--- config.mk ---
export PLATFORM = ihp-sg13g2
export DESIGN_NAME = hazard_ctrl
export DESIGN_NICKNAME = d
export VERILOG_FILES = /design/src/rtl/hazard_ctrl.sv
export SDC_FILE = /design/constraint.sdc
export NUM_CORES = 1
export LEC_CHECK = 0
export BUFFER_PORTS_ARGS = -buffer_cell sg13g2_buf_2
export CORE_MARGIN = 20
export CORE_UTILIZATION = 41
export CTS_CLUSTER_SIZE = 8
export DETAILED_ROUTE_END_ITERATION = 12
export GPL_TIMING_DRIVEN = 1
export PLACE_DENSITY = 0.82
export SLEW_MARGIN = 20
export SYNTH_ARGS = -nofsm -noshare
export SYNTH_HDL_FRONTEND = slang
export SYNTH_SLANG_ARGS = --single-unit
--- constraint.sdc ---
create_clock -name clk -period 1.25 [get_ports clk]
set_clock_uncertainty 0.15 [all_clocks]
set_input_delay 0.1875 -clock clk [delete_from_list [all_inputs] [get_ports clk]]
set_output_delay 0.1875 -clock clk [all_outputs]
set_load 0.005 [all_outputs]
--- src/rtl/hazard_ctrl.sv ---
// hazard_ctrl: hazard and stall controller for the 5-stage RV32I core.
// Drives bubble/flush of every segment register and the EX forwarding
// muxes, and tracks D-cache miss stalls with an FSM plus a sticky
// timeout watchdog.
// Optional feature macro: HAZARD_PERF_CNT_EN enables the saturating
// stall/flush performance counters; otherwise both are tied to zero.
module hazard_ctrl #(
    parameter int MISS_TIMEOUT = 256,
    parameter int CNT_W        = 32
) (
    input  logic             clk,
    input  logic             rst,
    input  logic [4:0]       reg1_srcD,
    input  logic [4:0]       reg2_srcD,
    input  logic [4:0]       reg1_srcE,
    input  logic [4:0]       reg2_srcE,
    input  logic [4:0]       reg_dstE,
    input  logic [4:0]       reg_dstM,
    input  logic [4:0]       reg_dstW,
    input  logic             load_en_E,
    input  logic             reg_write_en_MEM,
    input  logic             reg_write_en_WB,
    input  logic             br_E,
    input  logic             jalr_E,
    input  logic             jal_D,
    input  logic             dcache_miss,
    output logic             bubbleF,
    output logic             bubbleD,
    output logic             bubbleE,
    output logic             bubbleM,
    output logic             bubbleW,
    output logic             flushF,
    output logic             flushD,
    output logic             flushE,
    output logic             flushM,
    output logic             flushW,
    output logic [1:0]       op1_sel,
    output logic [1:0]       op2_sel,
    output logic             miss_timeout,
    output logic [CNT_W-1:0] stall_cnt,
    output logic [CNT_W-1:0] flush_cnt
);

    localparam int TW = $clog2(MISS_TIMEOUT);
    localparam logic [TW-1:0] TMO_MAX = TW'(MISS_TIMEOUT - 1);

    typedef enum logic {
        S_IDLE = 1'b0,
        S_MISS = 1'b1
    } state_t;

    state_t        state;
    state_t        state_nxt;
    logic [TW-1:0] tmo_cnt;

    logic miss_stall;
    logic cf_ex;
    logic load_use;

    // Forwarding select for one EX operand; MEM beats WB, x0 never forwarded.
    function automatic logic [1:0] fwd_sel(
        input logic [4:0] src,
        input logic       we_m,
        input logic [4:0] dst_m,
        input logic       we_w,
        input logic [4:0] dst_w
    );
        if (we_m && (dst_m != 5'd0) && (dst_m == src))
            return 2'b01;
        else if (we_w && (dst_w != 5'd0) && (dst_w == src))
            return 2'b10;
        else
            return 2'b00;
    endfunction

    // The stall follows the live miss line: in MISS the FSM only leaves when
    // dcache_miss drops, and that exit cycle already runs unstalled, so the
    // registered state adds nothing beyond dcache_miss itself.
    assign miss_stall = dcache_miss;
    assign cf_ex      = br_E | jalr_E;
    assign load_use   = load_en_E && (reg_dstE != 5'd0) &&
                        ((reg_dstE == reg1_srcD) || (reg_dstE == reg2_srcD));

    // Miss FSM state register.
    always_ff @(posedge clk) begin
        if (rst)
            state <= S_IDLE;
        else
            state <= state_nxt;
    end

    // Miss FSM next-state logic.
    always_comb begin
        state_nxt = state;
        case (state)
            S_IDLE:  if (dcache_miss)  state_nxt = S_MISS;
            S_MISS:  if (!dcache_miss) state_nxt = S_IDLE;
            default: state_nxt = S_IDLE;
        endcase
    end

    // Watchdog: counts MISS cycles, saturates, and latches the sticky flag.
    always_ff @(posedge clk) begin
        if (rst) begin
            tmo_cnt      <= '0;
            miss_timeout <= 1'b0;
        end else if ((state == S_IDLE) && dcache_miss) begin
            tmo_cnt <= '0;
        end else if (state == S_MISS) begin
            if (tmo_cnt != TMO_MAX)
                tmo_cnt <= tmo_cnt + 1'b1;
            if (tmo_cnt == TMO_MAX)
                miss_timeout <= 1'b1;
        end
    end

    // Output decode in priority order: reset, miss, control flow, load-use.
    always_comb begin
        bubbleF = 1'b0;
        bubbleD = 1'b0;
        bubbleE = 1'b0;
        bubbleM = 1'b0;
        bubbleW = 1'b0;
        flushF  = 1'b0;
        flushD  = 1'b0;
        flushE  = 1'b0;
        flushM  = 1'b0;
        flushW  = 1'b0;
        op1_sel = 2'b00;
        op2_sel = 2'b00;
        if (rst) begin
            flushF = 1'b1;
            flushD = 1'b1;
            flushE = 1'b1;
            flushM = 1'b1;
            flushW = 1'b1;
        end else if (miss_stall) begin
            bubbleF = 1'b1;
            bubbleD = 1'b1;
            bubbleE = 1'b1;
            bubbleM = 1'b1;
            flushW  = 1'b1;
        end else begin
            op1_sel = fwd_sel(reg1_srcE, reg_write_en_MEM, reg_dstM,
                              reg_write_en_WB, reg_dstW);
            op2_sel = fwd_sel(reg2_srcE, reg_write_en_MEM, reg_dstM,
                              reg_write_en_WB, reg_dstW);
            if (cf_ex) begin
                flushD = 1'b1;
                flushE = 1'b1;
            end else if (jal_D) begin
                flushD = 1'b1;
            end else if (load_use) begin
                bubbleF = 1'b1;
                bubbleD = 1'b1;
                flushE  = 1'b1;
            end
        end
    end

`ifdef HAZARD_PERF_CNT_EN
    function automatic logic [CNT_W-1:0] sat_inc(input logic [CNT_W-1:0] v);
        return (v == '1) ? v : v + 1'b1;
    endfunction

    // Performance counters; flushD is only set by control flow outside reset.
    always_ff @(posedge clk) begin
        if (rst) begin
            stall_cnt <= '0;
            flush_cnt <= '0;
        end else begin
            if (bubbleF)
                stall_cnt <= sat_inc(stall_cnt);
            if (flushD)
                flush_cnt <= sat_inc(flush_cnt);
        end
    end
`else
    assign stall_cnt = '0;
    assign flush_cnt = '0;
`endif

endmodule
---- Word-level counts from Yosys, hierarchy flattened ----
Cells that the tools add are included.
word-level totals
  bits in registers ....................... 10
  input port bits ......................... 44
  word-level logic and storage cells ...... 55
operators by class
  $add $sub $neg .......................... 1
  eq/ne operators ......................... 8
  mux-type cells .......................... 24
  bitwise gates (word level) .............. 3
  reductions and logical operators ........ 16
operators by type and width
  cell                                         number
  equality test 5 bit                          6
  two-way mux 1 bit                            16
  two-way mux 2 bit                            8
  nonzero test 5 bit                           3
  logical AND 1 bit                            9
  adder 8 x 1 -> 8 bit, second input constant  1
  equality test 8 bit, second input constant   1
  != test 8 bit, second input constant         1
  AND reduction 3 bit                          1
  inverter 1 bit                               2
  AND reduction 2 bit                          1
  OR reduction 2 bit                           1
  logical OR 1 bit                             1
  bitwise OR 1 bit                             1

---- Longest topological paths before layout ----
Gate-level depths: netlist of run 1.
  depth after elaboration ................. 8
  mapped depth ............................ 5
  depth with buffers taken out ............ 4

---- Worst setup path before layout of run 1 ----
No wires, ideal clock.
  path type ............................... reg-to-reg
  start ................................... register tmo_cnt[1]
  end ..................................... register miss_timeout
  arrival time ............................ 0.786 ns
  required time ........................... 0.977 ns
  setup slack ............................. 0.191 ns
  stages on the path, launching flop included .. 5
  clock period less this slack ............ 1.059 ns
  path through ............................ dfrbpq_1 nand4_1 nor3_1 nand3_1 a21oi_1
between the ends
  word-level cells in the longest chain between the ends .. 2
RTL lines
  element                        RTL line  source
  start, declared                54        logic [TW-1:0] tmo_cnt;
  start signal, assigned         111       tmo_cnt <= tmo_cnt + 1'b1;
  equality test 8 bit            112       if (tmo_cnt == TMO_MAX)
  AND reduction 3 bit (no line)  --
  end signal, assigned           106       miss_timeout <= 1'b0;
  end signal, assigned           113       miss_timeout <= 1'b1;
  end, declared                  39        output logic miss_timeout,
No other way between the ends.
A chain may end at the register's enable or synchronous reset.

---- Final worst setup path of run 1 ----
  start ................................... input reg_dstM[2]
  end ..................................... output op1_sel[0]
between the ends
  word-level cells in the longest chain between the ends .. 6
RTL lines
  element                RTL line  source
  start, declared        18        input logic [4:0] reg_dstM,
  nonzero test 5 bit     68        if (we_m && (dst_m != 5'd0) && (dst_m == src))
  logical AND 1 bit      68
  logical AND 1 bit (*)  68
  two-way mux 2 bit (*)  68
  two-way mux 2 bit (*)  137       end else if (miss_stall) begin
  two-way mux 2 bit (*)  131       if (rst) begin
  end, declared          37        output logic [1:0] op1_sel,
Every way passes the cells marked *; elsewhere a longest branch is shown, timed or not.

==> results of run 1 <==
sequential cells by signal, indices dropped and copies added, names as in the netlist:
| register | flops |
|---|---|
| miss_timeout | 1 |
| tmo_cnt | 8 |
| state | 1 |
synth_stat cells (3+ instances only):
master,number,share of area [%]
nor3_1,9,3.7
o21ai_1,6,2.4
buf_1,70,23
nand4_1,3,1.5
nand2_1,5,1.6
nor4_1,6,2.9
dfrbpq_1,10,22
xor2_1,30,19
a21oi_1,6,2.4
mux2_1,5,4.1
nor2_1,18,5.8
nand3_1,3,1.2
inv_1,8,1.9
and2_1,5,2.0
per-stage QoR:
| stage | area, sq um | setup slack, ns | hold slack (ns) |
|---|---|---|---|
| 2_1_floorplan | 2770 | 0.191 | 0.0902 |
| 3_3_place_gp | 2840 | 0.0223 | 0.135 |
| 3_5_place_dp | 2840 | 0.0166 | 0.140 |
| 4_1_cts | 2890 | 0.0152 | 0.121 |
| 5_1_grt | 2970 | -0.0420 | 0.146 |
| 6_report | 2970 | 0.0132 | 0.123 |
kinds of logic after synthesis:
kind of cell | share of synthesized area, %
AOI/OAI and AO/OA | 5.92
muxes | 4.06
other | 0.649
xor gates and xnor gates | 19.5
and+or+nand+nor | 23.3
buffers and inverters | 24.7
DFF | 21.9
where the power goes:
part	switching (mW)	internal, mW	total (mW)
registers	0.00159	0.436	0.437
logic	0.119	0.103	0.222
clock network	0.0658	0.0879	0.154
cell type report:
cell class                      count  area (sq um)  area share, %
Sequential cell                    10           490           16.5
Multi-Input combinational cell    107          1200           40.4
Clock buffer                        3          43.5           1.46
Inverter                            8          43.5           1.46
Timing Repair Buffer               65           651           21.9
Tie cell                           75           544           18.3
critical path, stage by stage:
cell,delay (ns)
buf_16,0.06
or4_1,0.20
o21ai_1,0.18
nor4_2,0.10
and3_1,0.10
buf_2,0.07
metal layers:
metal	vias to the layer above	wire length, um	track usage, %
Metal5	-	0	0
Metal4	0	165	0.303
Metal3	32	2800	10.5
Metal2	495	3430	14.9
Metal1	645	-	-
how the worst max path moves through the flow:
| stage | slack [ns] | startpoint | end | depth (start not counted) |
|---|---|---|---|---|
| 2_1_floorplan | 0.19 | tmo_cnt[1] | miss_timeout | 4 |
| 3_3_place_gp | 0.02 | reg_dstM[3] | op1_sel[0] | 6 |
| 3_5_place_dp | 0.02 | reg_dstM[3] | op1_sel[0] | 6 |
| 4_1_cts | 0.02 | reg_dstM[3] | op1_sel[0] | 6 |
| 5_1_grt | -0.04 | reg_dstM[2] | op1_sel[1] | 6 |
| 6_report | 0.01 | reg_dstM[2] | op1_sel[0] | 6 |
what timing repair did:
item,CTS,global route
setup endpoints to repair,0,12
setup buffers,0,1
gates resized for setup,0,5
endpoints found under the hold margin,0,0
==> flow_summary.json, run 1 <==
{
  "timing.slew.headroom_pct": 91.3,
  "dp_hpwl_um": 5560,
  "crit_required_ns": 0.91,
  "die_x_um": 114,
  "cts_buffers": 3,
  "clockRootBuffer": "buf_4",
  "fin_cells": 268,
  "grtUsageTotal_pct": 6.29,
  "firstDrtPassIters": 4,
  "gp_congestion": 0.631,
  "post_drt_wl_per_cell_um": 23.8,
  "clk_latency_ns": 0.17,
  "dp.cells": 264,
  "tightest_slew_ns": 0.219,
  "rows": 18,
  "period_minus_slack_ns": 1.24,
  "grt_pass1_vias": 1204,
  "reg2regPathDepth": 5,
  "most-common-layout-cells": "tielo (65), buf_2 (56), xor2_1 (30)",
  "worst-endpoint-arrival_ns": 0.90,
  "via_count": 1172,
  "clk_pin_slew_worst_paths_ns": 0.04,
  "layout_commonest_cell": "tielo",
  "ant_nets": 0,
  "fillers": 282,
  "hold_depth": 3,
  "syn-cell-area_sq_um": 2240,
  "hp-start": "dcache_miss",
  "initial_core_util_pct": 44.7,
  "ir_drop_mv": 1.02,
  "cts_tree": "built",
  "rrSetupSlack_ns": 0.10,
  "power.density_nw_per_um2": 274,
  "path_max_fanout": 2,
  "grt_pass1_wl_um": 8540,
  "power.static_leakage_nw": 141,
  "fin_util_pct": 59.5,
  "drv_fanout": 0,
  "timing.rr.start": "tmo_cnt[0]",
  "die_y_um": 114,
  "area_growth_pct": 33.0,
  "hold_buffers": 0,
  "pin_count": 123,
  "grt_remaining_overflow": 0,
  "finalHoldViolations": 0,
  "fin_setup_tns_ns": 0,
  "p_total_mw": 0.814,
  "yosys_warnings": 1,
  "status": "completed",
  "fmax_mhz": 809,
  "synth_ff_type": "dfrbpq_1",
  "grt_max_degree": 9,
  "yosysSeqAreaShare_pct": 21.9,
  "antenna_found_initial": 0,
  "syn_avg_cell_area_sq_um": 11.3,
  "drc": 0,
  "core_area_sq_um": 5000,
  "drive_gt1_share_pct": 24.6,
  "period_share_pct": 98.9,
  "ys_seq_elements": 10,
  "dieArea_sq_um": 13000,
  "cap_viol_max_count": 0,
  "holdPathEnd": "state",
  "netlist_instances": 197,
  "vias_per_cell": 4.37,
  "finalSetupViolCount": 0,
  "worstSetupPathType": "in -> out",
  "initialDrtViolationCount": 68,
  "htree_levels": 1,
  "finalMaxSlewViolations": 0,
  "n_antenna_cell": 0,
  "rsz0062_at_grt": "true",
  "cts_buffer_depth": 2,
  "r2r_end": "tmo_cnt[1]",
  "cp-start-kind": "input port",
  "hold_path_class": "in -> reg",
  "portBuffers": 57,
  "finalNetCount": 314,
  "cts.sinks": 10,
  "drt-total-wl_um": 6390,
  "tap_cells": 0,
  "cp-end-kind": "primary output",
  "yosysUniqueCellTypes": 24
}
No activity file was read; power rests on OpenSTA's default activity.
==> inputs of run 2 (changes only) <==
--- a/config.mk
+++ b/config.mk
@@ -6,7 +6,7 @@
 export NUM_CORES = 1
 export LEC_CHECK = 0
 export BUFFER_PORTS_ARGS = -buffer_cell sg13g2_buf_2
-export CORE_MARGIN = 20
+export CORE_MARGIN = 30
 export CORE_UTILIZATION = 41
 export CTS_CLUSTER_SIZE = 8
 export DETAILED_ROUTE_END_ITERATION = 12
==> constraint.sdc (replaced) <==
create_clock -name clk -period 1.25 [get_ports clk]
set_clock_uncertainty 0.15 [all_clocks]
set_input_delay 0.3125 -clock clk [delete_from_list [all_inputs] [get_ports clk]]
set_output_delay 0.3125 -clock clk [all_outputs]
set_load 0.005 [all_outputs]
==> flow_summary.json, run 2 (same netlist as run 1, synthesis figures left out) <==
{
  "status": "finished, violations left",
  "failed_checks": "setup timing",
  "reg.largest.list": "tmo_cnt: 8 flops, miss_timeout: 1 flops, state: 1 flops",
  "via_count": 1286,
  "clockRootBuffer": "buf_4",
  "grt_pass1_vias": 1340,
  "largest_register_ffs": 8,
  "startpoint": "reg_dstM[2]",
  "grt_remaining_overflow": 0,
  "most-common-layout-cells": "tielo (65), buf_2 (52), xor2_1 (30), buf_1 (30), nor2_1 (17)",
  "finalNetCount": 341,
  "tap_cells": 0,
  "crit_required_ns": 0.79,
  "multi_input_area_sq_um": 1230,
  "core_area_sq_um": 5270,
  "ant_nets": 0,
  "worstSetupPathType": "in -> out",
  "dieArea_sq_um": 17900,
  "cts.sinks": 10,
  "fillers": 254,
  "place_area_sq_um": 3010,
  "power_switching_mw": 0.204,
  "path_max_fanout": 2,
  "pwr-share-clk_pct": 17.8,
  "cap_viol_max_count": 0,
  "critPathCapture": "op2_sel[1]",
  "drt-total-wl_um": 8190,
  "worst_path_max_delay_cell": "or4_1",
  "critical_path.max_stage_delay_ns": 0.20,
  "cts_buffer_depth": 2,
  "hp-start": "miss_timeout",
  "initial_core_util_pct": 42.4,
  "area_growth_pct": 48.5,
  "post_drt_wl_per_cell_um": 27.8,
  "rsz0062_at_grt": "true",
  "power.density_nw_per_um2": 260,
  "firstDrtPassIters": 4,
  "layout_commonest_cell": "tielo",
  "power.internal_mw": 0.657,
  "dp.cells": 289,
  "worst-endpoint-arrival_ns": 1.03,
  "portBuffers": 57,
  "reg2regPathDepth": 5,
  "drive_gt1_share_pct": 25.4,
  "timing.rr.start": "tmo_cnt[0]",
  "p_seq_share_pct": 50.7,
  "finalHoldViolations": 0,
  "rrSetupSlack_ns": 0.12,
  "gp_congestion": 0.605,
  "cts_buffers": 3,
  "swShare_pct": 23.7,
  "fin_ws_ns": -0.247,
  "seq_area_sq_um": 490,
  "power.static_leakage_nw": 147,
  "finalMaxSlewViolations": 0,
  "period_minus_slack_ns": 1.50,
  "fin_util_pct": 62.9,
  "fin_cells": 295,
  "n_antenna_cell": 0,
  "power_frac_comb_pct": 31.5,
  "initialDrtViolationCount": 49,
  "cp-end-kind": "primary output",
  "finalSetupViolCount": 7,
  "die_y_um": 134,
  "drv_fanout": 0,
  "htree_levels": 1,
  "top_register": "tmo_cnt",
  "grt_max_degree": 9,
  "cp-start-kind": "input port",
  "fin_area_sq_um": 3320,
  "timing.hold.ws_ns": 0.141,
  "tightest_slew_ns": 0.218,
  "timing.slew.headroom_pct": 91.3,
  "grtUsageTotal_pct": 5.80,
  "path_cells": "buf_16, or4_1, o21ai_1, nor4_2, a21oi_1, buf_2",
  "antenna_found_initial": 0,
  "pin_count": 123,
  "dp_slack_ns": -0.250,
  "period_share_pct": 120,
  "r2r_end": "tmo_cnt[3]",
  "hold_path_class": "reg -> reg",
  "vias_per_cell": 4.36,
  "grt_pass1_wl_um": 10800,
  "clk_latency_ns": 0.17,
  "rows": 19,
  "clk_pin_slew_worst_paths_ns": 0.04,
  "ir_drop_mv": 1.96,
  "cts_tree": "built",
  "fmax_mhz": 668,
  "dp_hpwl_um": 6890,
  "die_x_um": 134,
  "drc": 0
}
[run 2: cell count changes in the layout (fill, tap and decap cells not counted), sizes merged]
cell | before | now
buf | 68 | 95
[run 2: how the worst min path moves through the flow]
stage	endpoint	slack, ns	cells past startpoint
after floorplan	miss_timeout	0.12	2
after CTS	miss_timeout	0.15	2
after global routing	miss_timeout	0.16	2
after global placement	miss_timeout	0.13	2
after detailed placement	miss_timeout	0.14	2
final	miss_timeout	0.14	2
[run 2: timing repair]
item	in CTS	in global routing
hold buffers	0	0
pin swaps	16	12
resized for setup	13	10
hold endpoints to repair	0	0
setup buffers	0	4
setup endpoints to repair	9	16
[run 2: critical path: cells and delay by family]
family | cells | cell delay [ns]
compound gates | 2 | 0.26
buf+inv | 2 | 0.17
simple gates | 2 | 0.29
[run 2: per-layer routing]
| layer | GRT usage (%) | vias up | routed length (um) |
|---|---|---|---|
| Metal1 | - | 700 | - |
| Metal2 | 14.5 | 544 | 4420 |
| Metal3 | 9.06 | 42 | 3460 |
| Metal4 | 0.308 | 0 | 310 |
| Metal5 | 0 | - | 0 |
[run 2: power by group through the flow]
stage,Sequential (mW),Combinational [mW],Clock [mW]
2_1_floorplan,0.442,0.140,0
3_3_place_gp,0.442,0.204,0
3_5_place_dp,0.442,0.210,0
4_1_cts,0.437,0.233,0.162
5_1_grt,0.437,0.300,0.170
6_report,0.437,0.271,0.153
[run 2: area by class of cell]
class | instances | share of cell area (%)
Sequential cell | 10 | 14.8
Multi-Input combinational cell | 107 | 37.2
Clock buffer | 3 | 1.31
Inverter | 8 | 1.42
Tie cell | 75 | 16.4
Timing Repair Buffer | 92 | 28.9
[run 2: stage by stage]
stage	TNS (ns)	total power, mW
final	-1.39	0.862
after global routing	-1.77	0.906
after floorplan	-0.0312	0.581
after detailed placement	-1.52	0.652
after CTS	-1.24	0.831
after global placement	-1.27	0.646
